### src/rtl/seg_scan_ctrl.sv
// -----------------------------------------------------------------------------
// seg_scan_ctrl
//   Time-multiplexes one shared 4-bit-to-7-segment decoder across NUM_DIGITS
//   common-anode digits. A host word is accepted into a pending buffer through
//   a valid/ready handshake. It is copied into the displayed (shadow) word only
//   in the last cycle of a frame, so a frame never shows a mix of two words.
//   Each digit slot starts with a blanking interval to stop ghosting.
//
// Ports
//   clk         in   rising-edge system clock
//   reset_n     in   asynchronous active-low reset
//   wr_valid    in   host presents wr_data
//   wr_ready    out  pending buffer empty (write accepted when valid & ready)
//   wr_data     in   nibble i is the value of digit i
//   blank_lz    in   1 = suppress leading zeros (sampled at count 0 of a slot)
//   digit_num   out  shared decoder input, 4'hF = blank code
//   digit_en_n  out  active-low digit enables, at most one low
//   frame_tick  out  one-cycle pulse in the last cycle of every frame
// -----------------------------------------------------------------------------
module seg_scan_ctrl #(
    parameter int NUM_DIGITS   = 4,
    parameter int SCAN_DIV     = 50000,
    parameter int BLANK_CYCLES = 500
) (
    input  logic                    clk,
    input  logic                    reset_n,
    input  logic                    wr_valid,
    output logic                    wr_ready,
    input  logic [4*NUM_DIGITS-1:0] wr_data,
    input  logic                    blank_lz,
    output logic [3:0]              digit_num,
    output logic [NUM_DIGITS-1:0]   digit_en_n,
    output logic                    frame_tick
);

    localparam int CNT_W = (SCAN_DIV > 1) ? $clog2(SCAN_DIV) : 1;
    localparam int IDX_W = (NUM_DIGITS > 1) ? $clog2(NUM_DIGITS) : 1;
    localparam logic [CNT_W-1:0] CNT_LAST = CNT_W'(SCAN_DIV - 1);
    localparam logic [IDX_W-1:0] IDX_LAST = IDX_W'(NUM_DIGITS - 1);

    localparam logic [0:0] ST_BLANK = 1'b0;
    localparam logic [0:0] ST_DRIVE = 1'b1;

    logic [CNT_W-1:0]        cnt_q, cnt_d;
    logic [IDX_W-1:0]        idx_q, idx_d;
    logic [4*NUM_DIGITS-1:0] shadow_q, shadow_d;
    logic [4*NUM_DIGITS-1:0] pend_q, pend_d;
    logic                    pfull_q, pfull_d;
    logic                    lz_q, lz_d;
    logic [3:0]              num_q, num_d;
    logic [NUM_DIGITS-1:0]   en_q, en_d;
    logic                    tick_q, tick_d;
    logic [0:0]              state_d;
    logic                    last_slot, frame_end, suppress;

    // True when digit idx and every more significant digit are zero.
    function automatic logic upper_zero(input logic [4*NUM_DIGITS-1:0] word,
                                        input logic [IDX_W-1:0]        idx);
        for (int i = 0; i < NUM_DIGITS; i++) begin
            if (i >= int'(idx) && word[4*i +: 4] != 4'h0) return 1'b0;
        end
        return 1'b1;
    endfunction

    // Outputs are computed from the next-state counter/index/shadow so the
    // registered outputs line up with the counter value of the same cycle.
    always_comb begin
        last_slot = (cnt_q == CNT_LAST);
        frame_end = last_slot && (idx_q == IDX_LAST);

        cnt_d = last_slot ? '0 : cnt_q + 1'b1;
        idx_d = idx_q;
        if (last_slot) idx_d = (idx_q == IDX_LAST) ? '0 : idx_q + 1'b1;

        // Commit is evaluated before acceptance: a write landing in the commit
        // cycle only fills pending and waits for the next frame end.
        shadow_d = shadow_q;
        pend_d   = pend_q;
        pfull_d  = pfull_q;
        if (frame_end && pfull_q) begin
            shadow_d = pend_q;
            pfull_d  = 1'b0;
        end
        if (wr_valid && !pfull_q) begin
            pend_d  = wr_data;
            pfull_d = 1'b1;
        end

        lz_d = (cnt_q == '0) ? blank_lz : lz_q;

        state_d  = (int'(cnt_d) < BLANK_CYCLES) ? ST_BLANK : ST_DRIVE;
        suppress = lz_d && (idx_d != '0) && upper_zero(shadow_d, idx_d);

        num_d = 4'hF;
        en_d  = '1;
        if (state_d == ST_DRIVE && !suppress) begin
            num_d = shadow_d[4*int'(idx_d) +: 4];
            en_d  = ~(NUM_DIGITS'(1) << idx_d);
        end

        tick_d = (cnt_d == CNT_LAST) && (idx_d == IDX_LAST);
    end

    always_ff @(posedge clk or negedge reset_n) begin
        if (!reset_n) begin
            cnt_q    <= '0;
            idx_q    <= '0;
            shadow_q <= '0;
            pend_q   <= '0;
            pfull_q  <= 1'b0;
            lz_q     <= 1'b0;
            num_q    <= 4'hF;
            en_q     <= '1;
            tick_q   <= 1'b0;
        end else begin
            cnt_q    <= cnt_d;
            idx_q    <= idx_d;
            shadow_q <= shadow_d;
            pend_q   <= pend_d;
            pfull_q  <= pfull_d;
            lz_q     <= lz_d;
            num_q    <= num_d;
            en_q     <= en_d;
            tick_q   <= tick_d;
        end
    end

    assign wr_ready   = ~pfull_q;
    assign digit_num  = num_q;
    assign digit_en_n = en_q;
    assign frame_tick = tick_q;

endmodule
### config.mk
export PLATFORM = asap7
export DESIGN_NAME = seg_scan_ctrl
export DESIGN_NICKNAME = d
export VERILOG_FILES = /design/src/rtl/seg_scan_ctrl.sv
export SDC_FILE = /design/constraint.sdc
export NUM_CORES = 1
export LEC_CHECK = 0
export BUFFER_PORTS_ARGS = -buffer_cell BUFx4_ASAP7_75t_R
export CAP_MARGIN = 20
export CORE_ASPECT_RATIO = 0.9
export CORE_MARGIN = 2
export CORE_UTILIZATION = 45
export CORNER = WC
export CTS_BUF_LIST = BUFx8_ASAP7_75t_R
export CTS_CLUSTER_DIAMETER = 50
export DETAILED_ROUTE_END_ITERATION = 10
export PLACE_DENSITY = 0.64
export SETUP_SLACK_MARGIN = 15.0
export SLEW_MARGIN = 20
export SYNTH_ARGS = -nofsm -noshare
export SYNTH_HDL_FRONTEND = slang
export SYNTH_SLANG_ARGS = --single-unit
### constraint.sdc
# times in ps, capacitances in fF
create_clock -name clk -period 613 [get_ports clk]
set_clock_uncertainty 15 [all_clocks]
set_input_delay 122.6 -clock clk [delete_from_list [all_inputs] [get_ports clk]]
set_output_delay 122.6 -clock clk [all_outputs]
set_load 1 [all_outputs]
; Word-level counts from Yosys, hierarchy flattened
; Cells that the tools add are included.
; W data, S select, Z words.
[word_totals]
in_bits = 20
out_inout_bits = 10
register_bits = 61
[op_classes]
mux = 30
bitwise_logic = 2
n_addsub = 2
magnitude_cmp = 4
n_eq_ne = 4
reduce_logical = 19
shifts = 2
[op_table]
columns = op, n
row1 = $eq A16 B16 Y1 const B, 2
row2 = $mux W16, 2
row3 = $mux W1, 24
row4 = $add A16 B1 Y16 const B, 1
row5 = $logic_not A16 Y1, 1
row6 = $lt A16 B9 Y1 const B, 1
row7 = $reduce_bool A4 Y1, 4
row8 = $shiftx A16 B5 Y4, 1
row9 = $logic_and A1 B1 Y1, 10
row10 = $mux W4, 2
row11 = $eq A2 B2 Y1 const B, 2
row12 = $ge A1 B2 Y1 const A, 2
row13 = $mux W2, 2
row14 = $not A4 Y4, 1
row15 = $reduce_bool A2 Y1, 2
row16 = $shl A1 B2 Y4 const A, 1
row17 = $add A2 B1 Y2 const B, 1
row18 = $ge A2 B2 Y1 const A, 1
row19 = $logic_not A1 Y1, 2
row20 = $not A1 Y1, 1

; Longest topological paths before layout
; Gate-level depths: netlist (run 1).
[logic_depth]
word_depth = 18
ltp_mapped = 10

; Least setup slack after synthesis (run 1)
; No wires, ideal clock.
[synth_path]
kind = flip-flop to flip-flop
startpoint = register cnt_q[0]
endpoint = register num_q[2], in the netlist digit_num[2]
path_stages_with_launch = 10
setup_ps = 13.3
synth_period_minus_slack_ps = 614.1
slack_ps = -1.1
t_arrival_ps = 585.8
t_required_ps = 584.7
cell_sequence = DFFASRHQNx1 BUFx6f OR4x1 BUFx6f OR3x2 OR5x1 AO21x1 OA211x2 AO21x2 OR3x2
[synth_via]
elab_chain_len = 18
word_cells_on_any_way = 47
classes_between = 1 x add/sub / 4 x order compare / 1 x eq/ne / 1 x shift / 25 x mux / 15 x reduce/logical
[synth_rtl]
columns = item, line
row1 = start: declaration, 44  ; logic [CNT_W-1:0] cnt_q, cnt_d;
row2 = start signal: assignment, 116  ; cnt_q <= cnt_d;
row3 = $eq A16 B16 Y1, 68  ; last_slot = (cnt_q == CNT_LAST);
row4 = $logic_and A1 B1 Y1, 69  ; frame_end = last_slot && (idx_q == IDX_LAST);
row5 = $logic_and A1 B1 Y1, 80  ; if (frame_end && pfull_q) begin
row6 = $mux W16, 80
row7 = $reduce_bool A4 Y1, 60  ; if (i >= int'(idx) && word[4*i +: 4] != 4'h0) return 1'b0;
row8 = $logic_and A1 B1 Y1, 60
row9 = $mux W1 (4 in series), 60
row10 = $mux W1 (3 in series), 59  ; for (int i = 0; i < NUM_DIGITS; i++) begin
row11 = $mux W1, 62  ; return 1'b1;
row12 = $logic_and A1 B1 Y1, 92  ; suppress = lz_d && (idx_d != '0) && upper_zero(shadow_d, idx_d);
row13 = $logic_not A1 Y1, 96  ; if (state_d == ST_DRIVE && !suppress) begin
row14 = $logic_and A1 B1 Y1, 96
row15 = $mux W4 *, 96
row16 = via num_d[2], 50  ; logic [3:0] num_q, num_d;
row17 = end signal: assignment, 122  ; num_q <= num_d;
row18 = end: declaration, 50
; Mark *: on every way through the listed nets, which the timed path passes. The rest lies on a longest branch. The select of a mux whose other input is x is not followed.
; A chain may end at the register's enable or synchronous reset.

; Worst setup path after layout (run 1)
[layout_path]
startpoint = register cnt_q[1]
endpoint = register num_q[1], in the netlist digit_num[1]
; Same word-level chain as after synthesis.

==> metrics.txt, run 1 <==
status complete, no violations; first-pass GRT wire length 1410 µm; RSZ-0062 raised after global routing false; Sink Count 61; I/O pin total 30; placer congestion estimate 0.606; Critical Path RT 664 ps; largest net degree at the start of global routing 62; slew margin rel. 0.225; Layout Cells excl Fill 467; Setup Viol. Count Final 0; vias in the first global route 2743; synth unique cells 33; Rows 34; gr usage total 0.0551; Slowest cell on crit path DFFASRHQNx1; clock buffer depth 2; antenna-violating nets left 0; max-slew violations 0; number of placed instances, taps included 451; area delta synth->final 21.6%; Post-CTS Hold Buffers 0; Syn. warnings 1; Die Height 13.5 µm; H-Tree Depth 3; power per cell area 3030 nW/µm²; HPWL after DPL 659 µm; Synth Flop Type DFFASRHQNx1; Hold Fails Final Rpt 0; Startpoint Class flop; flops & latches, synth 61; HP Class reg -> reg; grt ovf 0; Leak 584 nW; Post-route DRC 0; WP data arrival 631 ps; most frequent cells in the layout DFFASRHQNx1 (61), TIEHIx1 (61), BUFx4 (29), INVx1 (26), AO21x1 (25); WS Path Type reg -> reg; crit share post-route 0.946; MaxCap Viol Count 0; clock latency on the worst-skew pair 75 ps; Reg2Reg Depth 8; CTS tree done; synthesized cell area 45.2 µm²; Mapped Avg Cell Area 0.155 µm²; post-synthesis cell count 291; core area 96.2 µm²; Async SR Flop Fraction 1.00; placed cell areas 52.7 µm²; Final nets 414; clk root buf BUFx8; ratio of cells with drive above 1 in the final layout 0.306; Largest stage delay, worst path 93 ps; Starting Density 0.470; Fmax 1730 MHz; antenna cells 0; average wire per standard cell 1.85 µm; Via density 6.53; Crit. End Element flop; Iteration-0 DRC Markers 102; drt first pass iters 4; TNS Setup 0 ps; CTS Buf Count 9; sequential area share after synthesis 0.512; Hold Startpoint pend_q[6]; Reg-to-Reg Start cnt_q[1]; minimum clock period 580 ps; r2r setup slk 33 ps; Worst Hold Depth 1; WHS Endpoint shadow_q[6]; IR drop worst, VDD 0.00124 V; Max FO, Critical Path 7; detailed-route via count 3049; most frequent CP cell OR3x2; Slew @ Worst Pin 248 ps; post-route cell area 54.9 µm²; die area 197 µm²; Total Routed Length 863 µm; R2R Path End digit_num[1]; Chip Width 14.6 µm; IO Port Bufs 29; clock transition at the registers of the reported paths 22 ps; CP Cell Sequence OR4x1 -> BUFx2 -> OR3x2 -> OR3x1 -> AO222x2 -> AND4x1 -> AO21x2 -> OR3x2
==> logic make-up (layout without fill, tap and decap cells) <==
family                    count (synthesis)  count (layout)  synth area share
AOI/OAI and AO/OA                        69              69             0.163
xor gates and xnor gates                 11              11            0.0391
buffers and inverters                    38              86            0.0497
DFF                                      61              61             0.512
other                                     1              61          0.000968
and+or+nand+nor                         111             111             0.235
==> layout make-up <==
class / instances / area [µm²]
Tie cell: 61 / 2.67
Multi-Input combinational cell: 191 / 19.8
Tap cell: 68 / 1.98
Clock buffer: 9 / 1.57
Sequential cell: 61 / 23.1
Fill cell: 491 / 41.2
Clock inverter: 7 / 0.612
Inverter: 26 / 1.14
Timing Repair Buffer: 44 / 4.07
==> report_power, final <==
part | total [mW] | internal, mW | switching [mW]
clock | 0.0821 | 0.0435 | 0.0386
combinational | 0.0131 | 0.00637 | 0.00632
sequential | 0.0713 | 0.0676 | 0.00355
total | 0.167 | 0.117 | 0.0484
==> cell usage after synthesis, types with 8 or more instances <==
master	count	area (µm²)
AND4x1	10	1.02
INVx1	26	1.14
AO21x1	25	2.19
OA21x2	8	0.816
AND2x2	22	1.92
NOR2x1	22	1.92
OR3x1	9	0.787
DFFASRHQNx1	61	23.1
AOI21x1	13	1.52
NAND2x1	13	1.14
BUFx2	8	0.583
==> routing by layer <==
| layer | wire length, µm | up-vias | share of wire | global-route usage |
|---|---|---|---|---|
| M1 | - | 1148 | - | - |
| M2 | 409 | 1710 | 0.47 | 0.149 |
| M3 | 351 | 175 | 0.41 | 0.0871 |
| M4 | 80 | 16 | 0.093 | 0.0186 |
| M5 | 22 | 0 | 0.025 | 0.0176 |
| M6 | 0 | 0 | 0 | 0 |
| M7 | 0 | - | 0 | 0 |
==> registers in the layout, indices dropped and copies added (netlist names) <==
| signal | flops |
|---|---|
| cnt_q | 16 |
| digit_en_n | 4 |
| digit_num | 4 |
| frame_tick | 1 |
| idx_q | 2 |
| lz_q | 1 |
| pend_q | 16 |
| pfull_q | 1 |
| shadow_q | 16 |
==> repair_timing <==
action | in CTS | in global routing
endpoints found under the setup margin | 0 | 2
resized for setup | 0 | 1
endpoints found under the hold margin | 0 | 0
setup buffers | 0 | 0
==> stage by stage <==
stage | hold slack (ps) | util | power (mW) | setup slack [ps]
after floorplan | 58.2 | - | 0.0802 | 8.34
after global placement | 74.9 | 0.548 | 0.0857 | 35.8
after detailed placement | 74.1 | 0.548 | 0.0858 | 34.2
after CTS | 71.4 | 0.571 | 0.167 | 30.3
after global routing | 71.1 | 0.571 | 0.172 | 19.3
final | 70.2 | 0.571 | 0.167 | 33.4
==> critical path, delay by kind of cell (launching register included) <==
kind | cells | cell delay (ps)
flops | 1 | 93
simple gates | 5 | 293
buf+inv | 1 | 53
compound gates | 2 | 115
==> how the worst max path moves through the flow <==
stage,start,endpoint,slack [ps],cells past startpoint
3_3_place_gp,cnt_q[3],digit_num[1],36,8
4_1_cts,cnt_q[1],digit_num[1],30,8
5_1_grt,cnt_q[3],digit_num[1],19,8
6_report,cnt_q[1],digit_num[1],33,8
3_5_place_dp,cnt_q[1],digit_num[2],34,8
2_1_floorplan,cnt_q[0],digit_num[2],8,9
Power figures use the tool's default switching activity.
==> run 2, diff against run 1 <==
--- a/config.mk
+++ b/config.mk
@@ -8,5 +8,4 @@
 export BUFFER_PORTS_ARGS = -buffer_cell BUFx4_ASAP7_75t_R
 export CAP_MARGIN = 20
-export CORE_ASPECT_RATIO = 0.9
 export CORE_MARGIN = 2
 export CORE_UTILIZATION = 45
--- a/constraint.sdc
+++ b/constraint.sdc
@@ -4,3 +4,3 @@
 set_input_delay 122.6 -clock clk [delete_from_list [all_inputs] [get_ports clk]]
 set_output_delay 122.6 -clock clk [all_outputs]
-set_load 1 [all_outputs]
+set_load 2 [all_outputs]
==> metrics.txt, run 2 (synthesis gave the netlist of run 1 again) <==
Slew @ Worst Pin 214 ps (-33.8 ps); R2R Path End digit_num[1]; CTS tree done; critical path's top delay family simple AND/OR/NAND/NOR gates; M4 routed WL 87 µm (+8.8%); Post-route DRC 0 (unchanged); WS Path Type reg -> reg; Sink Count 61 (unchanged); Via density 6.49 (-0.57%); largest net degree at the start of global routing 49 (-21%); CTS Buf Count 9 (unchanged); Chip Width 14.0 µm (-3.7%); clock transition at the registers of the reported paths 22 ps (about the same); Die Height 14.0 µm (+3.8%); Rows 36 (+5.9%); die area 197 µm² (about the same); most frequent CP cell OR3x2; power per cell area 3040 nW/µm² (+0.22%); Fmax 1720 MHz (-0.14%); WP data arrival 609 ps (-22 ps); Worst Setup SP cnt_q[1]; Critical Path Stages 8 (unchanged); IR drop worst, VDD 0.000972 V (-21%); status complete, no violations; Reg2Reg Depth 8 (unchanged); vias in the first global route 2720 (-0.84%); crit share post-route 0.947 (+0.00128); first-pass GRT wire length 1430 µm (+1.3%); MaxCap Viol Count 0 (unchanged); I/O pin total 30 (unchanged); HP Class reg -> reg; Total Routed Length 889 µm (+3.0%); clock latency on the worst-skew pair 74 ps (about the same); gr usage total 0.0567 (+0.00163); area delta synth->final 22.8%; Starting Density 0.468 (-0.00198); antenna-violating nets left 0 (unchanged); IO Port Bufs 29 (unchanged); Slowest cell on crit path OR4x2; Reg-to-Reg Start cnt_q[1]; largest registers cnt_q (16), pend_q (16), shadow_q (16); CP Cell Sequence OR4x2 -> OR3x2 -> OR5x1 -> BUFx3 -> AND2x2 -> AOI21x1 -> AO22x1 -> OR3x2; M2 wire length 397 µm (-2.9%); M3 WL post-DR 384 µm (+9.4%); minimum clock period 580 ps (+0.787 ps); Leak 591 nW (+1.2%); Setup Viol. Count Final 0 (unchanged); max-slew violations 0 (unchanged); RSZ-0062 raised after global routing false; CP Buf/Inv Count 1 (unchanged); register area 23.1 µm² (unchanged); Largest stage delay, worst path 98 ps (+5 ps); core area 96.6 µm² (+0.42%); H-Tree Depth 3 (unchanged); TNS Setup 0 ps (unchanged); most frequent cells in the layout DFFASRHQNx1 (61), TIEHIx1 (61), BUFx4 (29), INVx1 (27), AO21x1 (25); placer congestion estimate 0.584 (-3.7%); r2r setup slk 33 ps (about the same); Hold Fails Final Rpt 0 (unchanged); grt ovf 0 (unchanged); Final nets 417 (+0.72%); placed cell areas 52.8 µm² (+0.19%); slew margin rel. 0.330 (+0.106); clk root buf BUFx8; Worst Setup EP digit_num[1]; average wire per standard cell 1.88 µm (+1.5%); drt first pass iters 3 (-1); clock buffer depth 2 (unchanged); antenna cells 0 (unchanged); Iteration-0 DRC Markers 90 (-12%); Crit. End Element flop; Critical Path RT 641 ps (-23 ps); post-route cell area 55.5 µm² (+0.96%); ratio of cells with drive above 1 in the final layout 0.311 (+0.00518); Fillers 527 (+7.3%); Max FO, Critical Path 15 (+8); total chip power 0.168 mW (+1.2%); detailed-route via count 3077 (+0.92%); HPWL after DPL 670 µm (+1.7%); Startpoint Class flop; area occupied by multi-input gates 19.9 µm² (+0.66%)
run 2: what timing repair did:
action                     in CTS  in global routing
gates resized for setup         0                  3
setup buffers                   0                  3
setup endpoints to repair       0                  8
hold buffers                    0                  0
run 2: power by group:
| part | switching, mW | internal (mW) | leakage (nW) |
|---|---|---|---|
| clock | 0.0345 | 0.0493 | 40.2 |
| combinational | 0.00650 | 0.00644 | 414 |
| sequential | 0.00352 | 0.0676 | 137 |
run 2: worst min path at each step:
stage / start / to / slack (ps) / cells past startpoint
2_1_floorplan: cnt_q[0] / cnt_q[0] / 58 / 0
4_1_cts: pend_q[6] / shadow_q[6] / 71 / 1
3_5_place_dp: pend_q[6] / shadow_q[6] / 73 / 1
6_report: pend_q[6] / shadow_q[6] / 71 / 1
3_3_place_gp: pend_q[6] / shadow_q[6] / 73 / 1
5_1_grt: wr_data[2] / pend_q[2] / 73 / 2
run 2: layout make-up:
class / instances / area share
clock buffers: 11 / 0.0347
clock inverters: 5 / 0.00552
inverters: 26 / 0.0205
multi-input cells: 191 / 0.359
flip-flops and latches: 61 / 0.417
well taps: 72 / 0.0379
tie cells: 61 / 0.0481
repair buffers: 47 / 0.0775
run 2: worst register-to-register path: stages, from the launching register on:
cell and delay, ps:
DFFASRHQNx1 94, OR4x2 98, OR3x2 77, OR5x1 83, BUFx3 50, AND2x2 45, AOI21x1 21, AO22x1 40
OR3x2 27
run 2: per-layer routing:
layer | global-route usage | vias up | part of all wire
M7 | 0 | - | 0
M6 | 0 | 0 | 0
M5 | 0.0175 | 0 | 0.022
M4 | 0.0223 | 20 | 0.098
M3 | 0.0951 | 159 | 0.43
M2 | 0.146 | 1745 | 0.45
M1 | - | 1153 | -
run 2: through the flow:
stage | util | instances | setup slack (ps) | hold WS [ps]
after floorplan | - | 351 | 8.31 | 58.2
after global placement | 0.547 | 455 | 24.5 | 72.6
after detailed placement | 0.547 | 455 | 22.0 | 73.3
after CTS | 0.570 | 471 | 16.4 | 70.8
after global routing | 0.574 | 474 | 19.0 | 72.8
final | 0.574 | 474 | 32.6 | 70.5
==> run 3, diff against run 2 <==
- CORE_ASPECT_RATIO: not set -> 0.75
==> metrics.txt, run 3 (synthesis gave the netlist of run 1 again) <==
Leak 584 nW (-1.1%); IR drop worst, VDD 0.00104 V (+6.6%); max-slew violations 0 (unchanged); Hold Fails Final Rpt 0 (unchanged); hold_ws 63.8 ps (-6.71 ps); Sink Count 61 (unchanged); final worst setup slack 25.8 ps (-6.78 ps); Final nets 416 (-0.24%); CTS tree done; slew margin rel. 0.342 (+0.0116); Die Height 12.7 µm (-9.6%); Iteration-0 DRC Markers 114 (+27%); WP data arrival 638 ps (+29 ps); WS Path Type reg -> reg; drt first pass iters 4 (+1); minimum clock period 587 ps (+6.78 ps); placed cell areas 52.7 µm² (-0.25%); clk root buf BUFx8; post-route cell area 54.8 µm² (-1.1%); antenna cells 0 (unchanged); Starting Density 0.469 (+0.00149); most frequent cells in the layout DFFASRHQNx1 (61), TIEHIx1 (61), BUFx4 (29), INVx1 (28), AO21x1 (25); Startpoint Class flop; Post-Place Worst Slack 28.5 ps (+6.48 ps); average wire per standard cell 1.97 µm (+4.8%); power per cell area 3000 nW/µm² (-1.4%); largest net degree at the start of global routing 47 (-4.1%); number of placed instances, taps included 447 (-1.8%); RSZ-0062 raised after global routing false; grt ovf 0 (unchanged); clock buffer depth 2 (unchanged); MaxCap Viol Count 0 (unchanged); Layout Cells excl Fill 463 (-2.3%); Slew @ Worst Pin 211 ps (-3.72 ps); TNS Setup 0 ps (unchanged); Reg-to-Reg Start cnt_q[3]; placer congestion estimate 0.583 (-0.19%); IO Port Bufs 29 (unchanged); core area 96.3 µm² (-0.32%); final core utilization 0.570 (-0.00468); die area 197 µm² (+0.43%); Crit. End Element flop; H-Tree Depth 3 (unchanged); vias in the first global route 2660 (-2.2%); Worst Setup SP cnt_q[3]; Fmax 1700 MHz (-1.2%); first-pass GRT wire length 1440 µm (+0.49%); Rows 31 (-14%); Setup Viol. Count Final 0 (unchanged); Via density 6.66 (+2.5%); Chip Width 15.6 µm (+11%); antenna-violating nets left 0 (unchanged); ratio of cells with drive above 1 in the final layout 0.304 (-0.00671); total chip power 0.164 mW (-2.5%); HPWL after DPL 686 µm (+2.4%); gr usage total 0.0568 (+0.0000655); CTS Buf Count 9 (unchanged); Critical Path RT 664 ps (+23 ps); status complete, no violations; area delta synth->final 21.4%; clock latency on the worst-skew pair 74 ps (about the same); Max FO, Critical Path 7 (-8); HP Class in -> async; clock transition at the registers of the reported paths 21 ps (about the same); largest registers cnt_q (16), pend_q (16), shadow_q (16); I/O pin total 30 (unchanged); total setup buffers inserted after CTS 0 (unchanged); Total Routed Length 910 µm (+2.4%); crit share post-route 0.958 (+0.0111); detailed-route via count 3082 (+0.16%); Post-route DRC 0 (unchanged)
run 3: what timing repair did:
| item | in CTS | in global routing |
|---|---|---|
| setup endpoints to repair | 0 | 3 |
| hold buffers | 0 | 0 |
| resized for setup | 0 | 1 |
run 3: routing by layer:
metal	wire, µm	vias to the layer above	GRT usage	share of wire
M1	-	1152	-	-
M2	425	1743	0.159	0.47
M3	350	170	0.0830	0.38
M4	111	17	0.0257	0.12
M5	22	0	0.0154	0.024
M6	0	0	0	0
M7	0	-	0	0
run 3: cell type report:
type / instances / area, µm²
fillers: 540 / 41.4
flip-flops and latches: 61 / 23.1
multi-input cells: 191 / 19.8
repair buffers: 46 / 4.21
tie cells: 61 / 2.67
well taps: 62 / 1.81
clock buffers: 10 / 1.75
inverters: 26 / 1.14
clock inverters: 6 / 0.365
run 3: where the power goes:
part           internal [mW]  switching [mW]  leakage [nW]
clock network         0.0454          0.0343          37.6
logic                0.00644         0.00641           410
registers             0.0676         0.00360           137
run 3: final timing paths:
kind / to / slack [ps] / cells after the start
min in group clk: shadow_q[6] / 68 / 1
max in group asynchronous: pend_q[12] / 361 / 2
setup / recovery: digit_num[1] / 26 / 8
hold reg to reg: shadow_q[6] / 68 / 1
setup reg to reg: digit_num[1] / 26 / 8
hold / removal: cnt_q[11] / 64 / 1
run 3: worst max-delay path, stage by stage (launching register included):
cell	delay [ps]
DFFASRHQNx1	94
OR4x1	79
BUFx2	54
OR3x2	75
OR3x1	51
AO222x2	61
AND4x1	34
AO21x2	57
OR3x2	57
